==> src/rtl/bsg_mesh_proc_sink_pkg.sv <==
// bsg_mesh_proc_sink_pkg: shared FSM state, error codes and packet width helper for the proc sink.
package bsg_mesh_proc_sink_pkg;

    typedef enum logic [1:0] {IDLE, RUN, DONE} state_e;

    typedef enum logic [1:0] {
        e_none = 2'd0,
        e_dest = 2'd1,
        e_src  = 2'd2,
        e_seq  = 2'd3
    } err_code_e;

    function automatic int pkt_width(int x_w, int y_w, int seq_w);
        return seq_w + 2 * (x_w + y_w);
    endfunction

endpackage

==> src/rtl/bsg_mesh_proc_sink_seq_table.sv <==
// bsg_mesh_proc_sink_seq_table: per-source expected-sequence flops with a registered write and read bypass.
module bsg_mesh_proc_sink_seq_table #(
    parameter int addr_width_p = 4,
    parameter int data_width_p = 4
) (
    input  logic                    clk,
    input  logic                    reset_n,
    input  logic [addr_width_p-1:0] r_addr,
    output logic [data_width_p-1:0] r_data,
    input  logic                    w_v,
    input  logic [addr_width_p-1:0] w_addr,
    input  logic [data_width_p-1:0] w_data
);
    localparam int els_lp = 2 ** addr_width_p;

    logic [data_width_p-1:0] mem_r [els_lp];
    logic                    pend_v_r;
    logic [addr_width_p-1:0] pend_addr_r;
    logic [data_width_p-1:0] pend_data_r;

    // Writes land one cycle late, so a same-source packet right behind must see the pending value.
    assign r_data = (pend_v_r && pend_addr_r == r_addr) ? pend_data_r : mem_r[r_addr];

    always_ff @(posedge clk or negedge reset_n) begin
        if (!reset_n) begin
            pend_v_r    <= 1'b0;
            pend_addr_r <= '0;
            pend_data_r <= '0;
            for (int i = 0; i < els_lp; i++) mem_r[i] <= '0;
        end else begin
            pend_v_r    <= w_v;
            pend_addr_r <= w_addr;
            pend_data_r <= w_data;
            if (pend_v_r) mem_r[pend_addr_r] <= pend_data_r;
        end
    end

endmodule

==> src/rtl/bsg_mesh_proc_sink.sv <==
// bsg_mesh_proc_sink: mesh P-port receiver checking dest, src and per-source sequence order.
// Define BSG_MESH_PROC_SINK_STALL_EN for LFSR-driven random backpressure.
module bsg_mesh_proc_sink
    import bsg_mesh_proc_sink_pkg::*;
#(
    parameter int         x_cord_width_p = 2,
    parameter int         y_cord_width_p = 2,
    parameter int         seq_width_p    = 4,
    parameter int         count_width_p  = 8,
    parameter logic [7:0] stall_seed_p   = 8'hA5,
    localparam int        cord_w_lp      = x_cord_width_p + y_cord_width_p,
    localparam int        width_lp       = pkt_width(x_cord_width_p, y_cord_width_p, seq_width_p)
) (
    input  logic                      clk_i,
    input  logic                      reset_n_i,
    input  logic                      en_i,
    input  logic [x_cord_width_p-1:0] my_x_i,
    input  logic [y_cord_width_p-1:0] my_y_i,
    input  logic [count_width_p-1:0]  expected_pkts_i,
    input  logic                      v_i,
    input  logic [width_lp-1:0]       data_i,
    output logic                      ready_o,
    output logic [count_width_p-1:0]  pkt_count_o,
    output logic                      done_o,
    output logic                      err_o,
    output logic [1:0]                err_code_o,
    output logic [cord_w_lp-1:0]      err_src_o
);
    localparam int num_src_lp = 2 ** cord_w_lp;

    typedef struct packed {
        logic [seq_width_p-1:0] seq;
        logic [cord_w_lp-1:0]   src;
        logic [cord_w_lp-1:0]   dest;
    } pkt_s;

    pkt_s                     pkt;
    state_e                   state_r, state_n;
    err_code_e                code, code_r;
    logic [count_width_p-1:0] cnt_r, total_r, cnt_inc;
    logic [cord_w_lp-1:0]     src_r;
    logic [seq_width_p-1:0]   exp_seq;
    logic                     stall_r, accept, err_r;

    assign pkt     = data_i;
    assign ready_o = state_r == RUN && !stall_r;
    assign accept  = v_i && ready_o;
    assign cnt_inc = &cnt_r ? cnt_r : cnt_r + 1'b1;
    // The src check is unreachable at full field width but stays as a guard for narrower id spaces.
    assign code    = pkt.dest != {my_y_i, my_x_i}                         ? e_dest :
                     {1'b0, pkt.src} >= (cord_w_lp + 1)'(num_src_lp)     ? e_src  :
                     pkt.seq != exp_seq                                   ? e_seq  : e_none;

    assign pkt_count_o = cnt_r;
    assign done_o      = state_r == DONE;
    assign err_o       = err_r;
    assign err_code_o  = code_r;
    assign err_src_o   = src_r;

    bsg_mesh_proc_sink_seq_table #(
        .addr_width_p(cord_w_lp),
        .data_width_p(seq_width_p)
    ) seq_table (
        .clk    (clk_i),
        .reset_n(reset_n_i),
        .r_addr (pkt.src),
        .r_data (exp_seq),
        .w_v    (accept),
        .w_addr (pkt.src),
        .w_data (pkt.seq + 1'b1)
    );

    always_comb begin
        state_n = state_r;
        case (state_r)
            IDLE:    if (en_i) state_n = expected_pkts_i == '0 ? DONE : RUN;
            RUN:     if (accept && cnt_inc == total_r) state_n = DONE;
            default: state_n = state_r;
        endcase
    end

    always_ff @(posedge clk_i or negedge reset_n_i) begin
        if (!reset_n_i) begin
            state_r <= IDLE;
            cnt_r   <= '0;
            total_r <= '0;
            err_r   <= 1'b0;
            code_r  <= e_none;
            src_r   <= '0;
        end else begin
            state_r <= state_n;
            if (state_r == IDLE && en_i) total_r <= expected_pkts_i;
            if (accept) cnt_r <= cnt_inc;
            if (accept && code != e_none && !err_r) begin
                err_r  <= 1'b1;
                code_r <= code;
                src_r  <= pkt.src;
            end
        end
    end

`ifdef BSG_MESH_PROC_SINK_STALL_EN
    logic [7:0] lfsr_r;

    // x^8+x^6+x^5+x^4+1, maximal length
    always_ff @(posedge clk_i or negedge reset_n_i) begin
        if (!reset_n_i) begin
            lfsr_r  <= stall_seed_p;
            stall_r <= 1'b0;
        end else if (state_r == RUN) begin
            lfsr_r  <= {lfsr_r[6:0], lfsr_r[7] ^ lfsr_r[5] ^ lfsr_r[4] ^ lfsr_r[3]};
            stall_r <= lfsr_r[1:0] == 2'b00;
        end else begin
            stall_r <= 1'b0;
        end
    end
`else
    logic unused_seed;
    assign stall_r     = 1'b0;
    assign unused_seed = ^stall_seed_p;
`endif

endmodule

==> config.mk <==
export PLATFORM = ihp-sg13g2
export DESIGN_NAME = bsg_mesh_proc_sink
export DESIGN_NICKNAME = d
export VERILOG_FILES = /design/src/rtl/bsg_mesh_proc_sink_pkg.sv /design/src/rtl/bsg_mesh_proc_sink_seq_table.sv /design/src/rtl/bsg_mesh_proc_sink.sv
export SDC_FILE = /design/constraint.sdc
export NUM_CORES = 1
export LEC_CHECK = 0
export ABC_AREA = 1
export BUFFER_PORTS_ARGS = -buffer_cell sg13g2_buf_1
export CAP_MARGIN = 40
export CORE_ASPECT_RATIO = 0.7
export CORE_MARGIN = 20
export CORE_UTILIZATION = 40
export DETAILED_ROUTE_END_ITERATION = 12
export PLACE_DENSITY = 0.61
export SYNTH_ARGS = -nofsm -noshare
export SYNTH_HDL_FRONTEND = slang
export SYNTH_SLANG_ARGS = --single-unit
==> constraint.sdc <==
create_clock -name clk_i -period 1.85 [get_ports clk_i]
set_input_delay 0.0925 -clock clk_i [delete_from_list [all_inputs] [get_ports clk_i]]
set_output_delay 0.0925 -clock clk_i [all_outputs]
set_load 0.01 [all_outputs]
# Word-level counts from Yosys, hierarchy flattened
# Cells that the tools add are included.
# word_totals
reg_bits	98
latch_bits	0
ram_bits	0
rom_bits	0
inputBits	28
output_inout_bits	17
word_cells	68
memories	0
# op_classes
addsub	2
multipliers	0
div_mod_pow	0
n_lt_le_gt_ge	3
n_eq_ne	8
shift	0
muxes	14
n_bitwise	2
reduce_logical	14
# ops
cell	n
$bwmux 64	1
$bmux 4 s4	1
$demux 4 s4	1
$mux 4	4
$ge 5x5->1 const B	2
$mux 2	5
$not 4->5	2
$add 8x1->8 const B	1
$eq 8x8->1	1
$logic_not 8->1	1
$mux 8	1
$ne 4x4->1	2
$reduce_and 8->1	1
$logic_and 1x1->1	7
$lt 5x1->1 const B	1
$add 4x1->4 const B	1
$eq 4x4->1	1
$pmux 2 s2	1
$reduce_bool 2->1	2
$reduce_and 3->1	1
$eq 2x1->1 const B	1
$eq 2x2->1 const B	1
$logic_not 2->1	1
$ne 2x1->1 const B	1
2 further kinds	2

# Longest topological paths before layout
# Gate-level depths: netlist of the first run.
# depth
depth_word	11
ltp_mapped	16
mapped_depth_nobuf	14

# By module
# Synthesis of the first run repeated with hierarchy kept, for this count alone.
# unflattened
cells_unflattened	568
hier_area_um2	9101.0
# modules_own_cells
mod	n_inst	cells_each	area_per_inst_um2	seq_area_each_um2
bsg_mesh_proc_sink_seq_table	1	408	6519.1	3576.2
bsg_mesh_proc_sink	1	160	2581.9	1224.7

# Worst setup path before layout of the first run
# No wires, ideal clock.
# synth_path
path_type	flip-flop to flip-flop
start	register cnt_r[0] (netlist: pkt_count_o[0])
end	register state_r[0]
setup_ps	119
arrival_ps	1329
path_slack_ps	402
stages_incl_launch_ff	14
period_less_slack_ps	1448
cell_sequence	dfrbpq_1 nand3_1 nor2_2 nand3_1 nor2_2 inv_2 o21ai_1 xnor2_1 nand2_1 nor3_2 nand2_2 nand2_2 nand2_2 nand2_2
# synth_via
elab_chain_cells	6
# synth_lines
element	line_no	rtl
start: declaration	bsg_mesh_proc_sink.sv:40	logic [count_width_p-1:0] cnt_r, total_r, cnt_inc;
start signal: assignment	bsg_mesh_proc_sink.sv:93	if (accept) cnt_r <= cnt_inc;
$add 8x1->8 / $reduce_and 8->1 (equally long branches)	bsg_mesh_proc_sink.sv:48	assign cnt_inc = &cnt_r ? cnt_r : cnt_r + 1'b1;
$mux 8 (*)	bsg_mesh_proc_sink.sv:48	
$eq 8x8->1 (*)	bsg_mesh_proc_sink.sv:77	RUN: if (accept && cnt_inc == total_r) state_n = DONE;
$logic_and 1x1->1 (*)	bsg_mesh_proc_sink.sv:77	
$ne 2x1->1 (no line) (*)	--	
$reduce_and 3->1 (no line) (*)	--	
end signal: assignment	bsg_mesh_proc_sink.sv:91	state_r <= state_n;
end: declaration	bsg_mesh_proc_sink.sv:38	state_e state_r, state_n;
# Mark *: on every way between the ends. The rest lies on a longest branch, timed or not.
# A chain may end at the register's enable or synchronous reset.

# Worst setup path after layout of the first run
# layout_path
start	input data_i[4]
end	register src_r[2] (netlist: err_src_o[2])
# layout_via
elab_chain_cells	11
# layout_lines
element	line_no	rtl
start: declaration	bsg_mesh_proc_sink.sv:21	input logic [width_lp-1:0] data_i,
$not 4->5 (not written as such)	bsg_mesh_proc_sink_seq_table.sv:22	assign r_data = (pend_v_r && pend_addr_r == r_addr) ? pend_data_r : mem_r[r_addr];
$bmux 4 s4	bsg_mesh_proc_sink_seq_table.sv:22	
$mux 4 (not written as such) (2 in series)	bsg_mesh_proc_sink_seq_table.sv:22	
$mux 4 (*)	bsg_mesh_proc_sink_seq_table.sv:22	
$ne 4x4->1 (*)	bsg_mesh_proc_sink.sv:52	pkt.seq != exp_seq ? e_seq : e_none;
$mux 2 (*)	bsg_mesh_proc_sink.sv:52	
$mux 2 (*)	bsg_mesh_proc_sink.sv:50	assign code = pkt.dest != {my_y_i, my_x_i} ? e_dest :
$reduce_bool 2->1 (*)	bsg_mesh_proc_sink.sv:94	if (accept && code != e_none && !err_r) begin
$logic_and 1x1->1 (*) (2 in series)	bsg_mesh_proc_sink.sv:94	
end signal: assignment	bsg_mesh_proc_sink.sv:97	src_r <= pkt.src;
end: declaration	bsg_mesh_proc_sink.sv:41	logic [cord_w_lp-1:0] src_r;
# Mark *: on every way between the ends. The rest lies on a longest branch, timed or not. The select of a mux whose other input is x is not followed.

==> results of run 1 <==
==> area by class of cell <==
cell class,instances,area (sq um)
sequential,98,4800
clock buffer,17,749
clock inverter,14,76.2
fill,1280,11200
timing repair buffer,104,869
inverter,55,312
multi-input combinational,416,3760
==> worst max-delay path: stages <==
cell and delay (ps):
dlygate4sd3_1 370, buf_1 120, inv_2 90, buf_1 180, nor2b_1 140, nand2_1 50
nand3_1 70, nand3_1 150, nand3_1 90, nand2_1 70, xnor2_1 100, nor2_1 70
nand2_1 70, nand2_1 100, nand3_1 100, nand2_1 40
==> per-stage QoR <==
stage | util, % | power (mW)
after global placement | 43.8 | 3.10
after global routing | 48.5 | 5.19
after floorplan | - | 3.01
final | 48.5 | 5.06
after detailed placement | 43.8 | 3.10
after CTS | 48.4 | 5.09
==> flip-flops by register name (all words and copies together) (netlist names) <==
name / flops
err_o: 1
seq_table.pend_addr_r: 4
seq_table.mem_r: 64
pkt_count_o: 8
seq_table.pend_v_r: 1
total_r: 8
err_src_o: 4
state_r: 2
seq_table.pend_data_r: 4
err_code_o: 2
==> timing repair <==
action,4_1_cts,5_1_grt
hold endpoints to repair,11,0
setup endpoints to repair,0,8
hold buffers,11,0
setup buffers,0,3
==> cells in the final DEF (no fill, tap or decap), types with 7 or more instances in the layout <==
cell	count
dfrbpq_1	98
o21ai_1	66
mux2_1	12
dlygate4sd3_1	11
nand3b_1	7
nor2_1	27
nand2b_1	31
nand2_2	7
buf_16	16
inv_1	64
nand3_1	65
xor2_1	12
buf_1	88
a21oi_1	18
nand2_1	143
==> power breakdown <==
part / switching (mW) / internal, mW
sequential: 0.00757 / 2.86
clock: 0.651 / 1.32
combinational: 0.147 / 0.0806
total: 0.806 / 4.26
==> cells by family after synthesis <==
group / count (synthesis) / synth area share [%]
AND/OR/NAND/NOR: 299 / 27.2
AO/OA/AOI/OAI: 87 / 8.84
multiplexers: 12 / 2.39
XOR/XNOR: 18 / 2.87
flip-flops: 98 / 52.8
buffers and inverters: 79 / 5.87
==> metal layers <==
metal,global-route usage (%),vias up
Metal1,-,2215
Metal2,15.3,1925
Metal3,11.9,57
Metal4,0,0
Metal5,0,-
==> worst max-delay path by stage <==
stage	endpoint	slack, ps	depth (start not counted)
floorplan	state_r[0]	400	13
global placement	err_src_o[0]	180	16
detailed placement	err_src_o[2]	160	16
CTS	err_o	170	16
global route	state_r[0]	10	12
finish	err_src_o[2]	140	16
==> flow_summary.json, run 1 <==
{
  "status": "finished with violations",
  "failed_checks": "max-fanout violations",
  "io_pins": 45,
  "place_area_sq_um": 9530,
  "die-height_um": 166,
  "antenna_found_initial": 0,
  "cts_buffers": 17,
  "vdd_drop_max_v": 0.0284,
  "grt_usage_pct": 6.72,
  "place_inst": 659,
  "r2r_start": "pkt_count_o[0]",
  "hold_ws_ps": 47.1,
  "die_area_sq_um": 36600,
  "syn_inst": 593,
  "ys_dominant_reg_cell": "dfrbpq_1",
  "preCtsSetupSlack_ps": 158,
  "worst_slew_pin_slew_ps": 368,
  "cts_tree": "built",
  "initial_core_util_pct": 41.8,
  "r2r_cells": 13,
  "core_sq_um": 21800,
  "yosys-top-cells-count": "143 x nand2_1, 98 x dfrbpq_1, 66 x o21ai_1",
  "drive_gt1_share_pct": 5.54,
  "hold_path_depth": 2,
  "hold_viol_final": 0,
  "tns_ps": 0,
  "maxSlewHeadroom_pct": 85.3,
  "wl_metal2_um": 9030,
  "gp_congestion": 0.480,
  "place_hpwl_um": 13900,
  "synth_area_leaders": "dfrbpq_1 53%, nand2_1 11%, o21ai_1 6.6%",
  "die_w_um": 220,
  "crit_required_ps": 2030,
  "wl_metal3_um": 8690,
  "whs_endpoint": "seq_table.pend_data_r[0]",
  "fin_skew_ps": 12.0,
  "setup_violations": 0,
  "cap_violations": 0,
  "grt_setup_unrepaired": "no",
  "ys_seq_area_share_pct": 52.8,
  "grt_pass1_wl_um": 28300,
  "via_per_inst": 5.96,
  "fin_crit_sh_pct": 92.7,
  "portBuffers": 44,
  "startpoint": "data_i[4]",
  "yosysWarningCount": 1,
  "root_buffer": "buf_8",
  "areaGrowthSynthToFinish_pct": 16.2,
  "yosysTopAreaCell": "dfrbpq_1",
  "vias": 4197,
  "cts_buffer_depth": 2,
  "cp_data_arrival_time_ps": 1900,
  "critPathKind": "input port to register",
  "crit_path_max_fanout": 7,
  "firstDrtPassIters": 4,
  "grt_max_degree": 17,
  "wl_per_cell_um": 25.5,
  "mappedNetlistArea_sq_um": 9090,
  "wl_um": 17900,
  "nets": 720,
  "ctsHtreeMaxLevel": 4,
  "avgSynthCellArea_sq_um": 15.3,
  "r2r_end": "state_r[0]",
  "fin_cells": 704,
  "critPathCaptureType": "register",
  "power_density_nw_per_um2": 479,
  "clk_latency_ps": 300,
  "yosysMostFrequentCell": "nand2_1",
  "synth_top_area_share_pct": 52.8,
  "rows": 32,
  "ys_types": 29,
  "layout_min_cycle_time_ps": 1710,
  "cts.sinks": 98,
  "routed.top_layer": "Metal4",
  "drcViolationCount": 0,
  "synthesis.nets": 621,
  "r2r_setup_slack_ps": 190,
  "hp-start": "data_i[8]",
  "grt_overflow": 0,
  "route.metal4.wl_um": 229,
  "cts_resized": 0,
  "drtIter0Drc": 152,
  "slew_viol_final": 0,
  "grt_pass1_vias": 4415,
  "postLayoutCellArea_sq_um": 10600,
  "clk_pin_slew_worst_paths_ps": 30,
  "hp-class": "input port to register",
  "total_leakage_power_nw": 756,
  "ys_seq_elements": 98,
  "fmax_mhz": 583,
  "cp-start-kind": "input port",
  "ant_nets": 0,
  "taps": 0,
  "drv_fanout": 1,
  "fin_ws_ps": 136,
  "diodes": 0
}
Note: power is estimated with default switching activity, not from simulation.
==> run 2, diff against run 1 <==
Settings changed: CTS_BUF_LIST from default to sg13g2_buf_16, CTS_CLUSTER_DIAMETER from default to 40.
==> run 2 against run 1 <==
The flow still finishes with violations (max-fanout violations). Routed wire length down 0.53%. Core utilization is 0.79 points lower. Global-route usage is 0.076 points lower. Final cell count decreased by 1.7%. Combinational power is 7% lower. Non-clock buffer count shrank 12. Hold slack lost 4.8 ps. Via count is 1.3% lower. Total power increased by 0.40%.
==> flow_summary.json, run 2 (synthesized netlist as in run 1, its figures left out) <==
{
  "status": "finished with violations",
  "failed_checks": "max-fanout violations",
  "io_pins": 45,
  "drv_fanout": 1,
  "maxSlewHeadroom_pct": 85.4,
  "ant_nets": 0,
  "root_buffer": "buf_16",
  "firstDrtPassIters": 4,
  "rows": 32,
  "largest_reg_flops": 64,
  "postLayoutCellArea_sq_um": 10400,
  "vias": 4143,
  "cts.sinks": 98,
  "nFillCells": 1300,
  "cts_buffer_depth": 2,
  "clk_pin_slew_worst_paths_ps": 30,
  "crit_buf_inv": 1,
  "fin_skew_ps": 12.2,
  "critPathKind": "register to register",
  "wl_per_cell_um": 25.8,
  "portBuffers": 44,
  "worst_slew_pin_slew_ps": 365,
  "crit_path_max_fanout": 6,
  "wl_um": 17900,
  "slew_viol_final": 0,
  "place_hpwl_um": 13900,
  "cts_buffers": 17,
  "final_common_cell": "nand2_1",
  "drive_gt1_share_pct": 5.49,
  "nets": 708,
  "grt_pass1_vias": 4356,
  "gp_congestion": 0.480,
  "hp-class": "input port to register",
  "mostFrequentLayoutCells": "143 x nand2_1, 98 x dfrbpq_1, 88 x buf_1, 66 x o21ai_1, 65 x nand3_1",
  "setup_violations": 0,
  "total_leakage_power_nw": 761,
  "taps": 0,
  "grt_overflow": 0,
  "crit_top_cell": "nand2_2",
  "cts_tree": "built",
  "final_util_pct": 47.7,
  "cp-start-kind": "register",
  "grt_max_degree": 17,
  "crit_required_ps": 1960,
  "areaGrowthSynthToFinish_pct": 14.3,
  "die_w_um": 220,
  "crit_slowest_cell": "dfrbpq_1",
  "cp_data_arrival_time_ps": 1790,
  "vdd_drop_max_v": 0.0283,
  "hold_viol_final": 0,
  "cpPeakStageDelay_ps": 230,
  "grt_setup_unrepaired": "no",
  "via_per_inst": 5.99,
  "fmax_mhz": 594,
  "design_power_total_mw": 5.08,
  "critPathCaptureType": "register",
  "cts_resized": 0,
  "post_cts.repair.setup_buffers": 0,
  "critical_path.top_delay_family": "simple AND/OR/NAND/NOR gates",
  "power_density_nw_per_um2": 489,
  "place_area_sq_um": 9530,
  "drcViolationCount": 0,
  "clk_latency_ps": 220,
  "initial_core_util_pct": 41.8,
  "grt_usage_pct": 6.64,
  "path_cells": "nand3_1, nor2_2, nand3_1, nor2_2, inv_2, o21ai_1, xnor2_1, nand2_1, nor3_2, nand2_2, nand2_2, nand2_2, nand2_2",
  "fin_crit_sh_pct": 91.0,
  "die-height_um": 166,
  "grt_pass1_wl_um": 28000,
  "drtIter0Drc": 118,
  "tns_ps": 0,
  "layout_min_cycle_time_ps": 1680,
  "die_area_sq_um": 36600,
  "largest_register": "seq_table.mem_r",
  "cap_violations": 0,
  "antenna_found_initial": 0,
  "core_sq_um": 21800,
  "diodes": 0,
  "ctsHtreeMaxLevel": 4,
  "hold_buffers": 0
}
-- run 2: cell type report --
type | instances | area, sq um | area share (%)
flip-flops and latches | 98 | 4800 | 46.2
multi-input cells | 416 | 3760 | 36.2
clock buffers | 17 | 771 | 7.42
repair buffers | 92 | 675 | 6.49
inverters | 55 | 312 | 3.00
clock inverters | 14 | 76.2 | 0.733
-- run 2: path summary, 6_finish.rpt --
| kind | start | to | slack, ps | cells past startpoint |
|---|---|---|---|---|
| max | pkt_count_o[0] | state_r[0] | 170 | 13 |
| min reg2reg | seq_table.mem_r[54] | seq_table.mem_r[54] | 290 | 2 |
| max reg2reg | pkt_count_o[0] | state_r[0] | 170 | 13 |
| min | data_i[4] | seq_table.pend_addr_r[0] | 40 | 1 |
| min in group asynchronous | reset_n_i | state_r[1] | 300 | 2 |
| max in group asynchronous | reset_n_i | seq_table.mem_r[51] | 1100 | 4 |
-- run 2: through the flow --
stage                     hold WS (ps)  worst slack, ps  cells
after global placement             242              181    659
after detailed placement           255              158    659
final                             42.3              166    692
after CTS                         25.4              178    690
after global routing              25.8             16.1    692
after floorplan                    125              402    593
-- run 2: power by group --
group          internal [mW]  switching (mW)  total, mW
sequential              2.86         0.00764       2.87
clock                   1.35           0.653       2.00
combinational         0.0681           0.145      0.213
-- run 2: metal layers --
metal | track usage, % | up-vias | wire length, um
Metal5 | 0 | - | 0
Metal4 | 0 | 0 | 210
Metal3 | 11.8 | 51 | 8640
Metal2 | 15.1 | 1901 | 9000
Metal1 | - | 2191 | -
==> run 3, diff against run 2 <==
Settings changed: CTS_BUF_LIST sg13g2_buf_16 to sg13g2_buf_2 sg13g2_buf_4 sg13g2_buf_8.
==> run 3 against run 2 <==
The run still ends with max-fanout violations unresolved. Routed wire length decreased by 0.83%. Hold slack got worse by 19 ps. Flip-flop and latch count unchanged. Sequential share of layout area increased by 1.6 points. Non-clock buffer count increased by 2. Critical path depth unchanged. First-iteration DRC count increased by 23%. Largest cell class unchanged. Highest routed layer unchanged.
==> flow_summary.json, run 3 (synthesized netlist as in run 1, its figures left out) <==
{
  "status": "finished with violations",
  "failed_checks": "max-fanout violations",
  "nets": 710,
  "ant_nets": 0,
  "clk_latency_ps": 240,
  "fmax_mhz": 613,
  "sw_frac_of_total_pct": 16.2,
  "taps": 0,
  "ctsHtreeMaxLevel": 4,
  "setup_violations": 0,
  "tns_ps": 0,
  "wl_um": 17700,
  "die_area_sq_um": 36600,
  "grt_pass1_wl_um": 27700,
  "die_w_um": 220,
  "cp-start-kind": "register",
  "vdd_drop_max_v": 0.0215,
  "design_power_total_mw": 4.32,
  "layout_min_cycle_time_ps": 1630,
  "crit_path_max_fanout": 6,
  "fin_crit_sh_pct": 88.1,
  "cts_buffer_depth": 2,
  "grt_overflow": 0,
  "cap_violations": 0,
  "power_density_nw_per_um2": 430,
  "initial_core_util_pct": 41.8,
  "drtIter0Drc": 145,
  "mostFrequentLayoutCells": "143 x nand2_1, 98 x dfrbpq_1, 90 x buf_1, 66 x o21ai_1, 65 x nand3_1",
  "worst_slew_pin_slew_ps": 365,
  "gp_congestion": 0.480,
  "root_buffer": "buf_8",
  "io_pins": 45,
  "firstDrtPassIters": 4,
  "place_hpwl_um": 13900,
  "clk_pin_slew_worst_paths_ps": 30,
  "critPathCaptureType": "register",
  "clkPwrFrac_pct": 28.7,
  "grt_max_degree": 17,
  "cts.sinks": 98,
  "final_common_cell": "nand2_1",
  "largest_reg_flops": 64,
  "cts_buffers": 17,
  "areaGrowthSynthToFinish_pct": 10.4,
  "drv_fanout": 1,
  "antenna_found_initial": 0,
  "cts_tree": "built",
  "core_sq_um": 21800,
  "fin_skew_ps": 8.86,
  "power.switching_uw": 698,
  "grt_usage_pct": 6.60,
  "grt_setup_unrepaired": "no",
  "via_per_inst": 6.02,
  "total_leakage_power_nw": 772,
  "combPwrFrac_pct": 4.9,
  "vias": 4178,
  "cp_data_arrival_time_ps": 1750,
  "pwr-share-seq_pct": 66.4,
  "crit_required_ps": 1970,
  "maxSlewHeadroom_pct": 85.4,
  "slew_viol_final": 0,
  "die-height_um": 166,
  "portBuffers": 44,
  "intPower_mw": 3.62,
  "hold_viol_final": 0,
  "diodes": 0,
  "hold_ws_ps": 23.3,
  "largest_register": "seq_table.mem_r",
  "wl_per_cell_um": 25.5,
  "critPathKind": "register to register",
  "drcViolationCount": 0,
  "hp-class": "input port to register",
  "rows": 32,
  "grt_pass1_vias": 4344,
  "drive_gt1_share_pct": 5.48,
  "cts_resized": 0
}
[run 3: cell types whose count changed in the layout (fill, tap and decap cells not counted)]
cell | before | now
buf_16 | 17 | 0
buf_1 | 88 | 90
buf_8 | 0 | 17
[run 3: layer usage]
layer	up-vias	routed length, um	share of wire [%]	global-route usage (%)
Metal5	-	0	0	0
Metal4	0	226	1.3	0
Metal3	47	8700	49	11.9
Metal2	1942	8780	50	14.8
Metal1	2189	-	-	-
[run 3: path summary, 6_finish.rpt]
path,start,end,slack (ps),cells past startpoint
worst max-delay path,pkt_count_o[0],state_r[0],220,13
worst min-delay path,data_i[4],seq_table.pend_addr_r[0],20,1
worst max register to register,pkt_count_o[0],state_r[0],220,13
worst min register to register,err_code_o[0],err_code_o[0],290,1
max in group asynchronous,reset_n_i,seq_table.mem_r[51],1120,4
min in group asynchronous,reset_n_i,state_r[1],280,2
[run 3: layout make-up]
type	instances	area, sq um
Fill cell	1323	11700
Inverter	55	312
Sequential cell	98	4800
Clock buffer	17	401
Clock inverter	14	76.2
Multi-Input combinational cell	416	3760
Timing Repair Buffer	94	689
[run 3: power groups by stage]
stage               clock [mW]  combinational, mW  sequential [mW]
floorplan                    0              0.119             2.89
global placement             0              0.210             2.89
detailed placement           0              0.211             2.89
CTS                       1.25              0.213             2.86
global route              1.33              0.236             2.86
finish                    1.24              0.212             2.86
[run 3: what timing repair did]
action / CTS / global route
endpoints found under the setup margin: 0 / 2
setup buffers: 0 / 4
hold buffers: 0 / 0
endpoints found under the hold margin: 0 / 0
[run 3: worst max-delay path, cell delays in order (launching register included)]
cell and delay (ps):
dfrbpq_1 230, nand3_1 180, nor2_2 100, nand3_1 150, nor2_2 140, inv_2 40
o21ai_1 130, xnor2_1 120, nand2_1 90, nor3_2 100, nand2_2 100, nand2_2 60
nand2_2 60, nand2_2 30
[run 3: through the flow]
step	cells	cell area, sq um	utilization, %	setup WS [ps]
6_report	694	10000	46.1	220
5_1_grt	694	10000	46.1	43.8
3_5_place_dp	659	9530	43.8	158
3_3_place_gp	659	9530	43.8	181
2_1_floorplan	593	9090	-	402
4_1_cts	690	10000	46.0	171
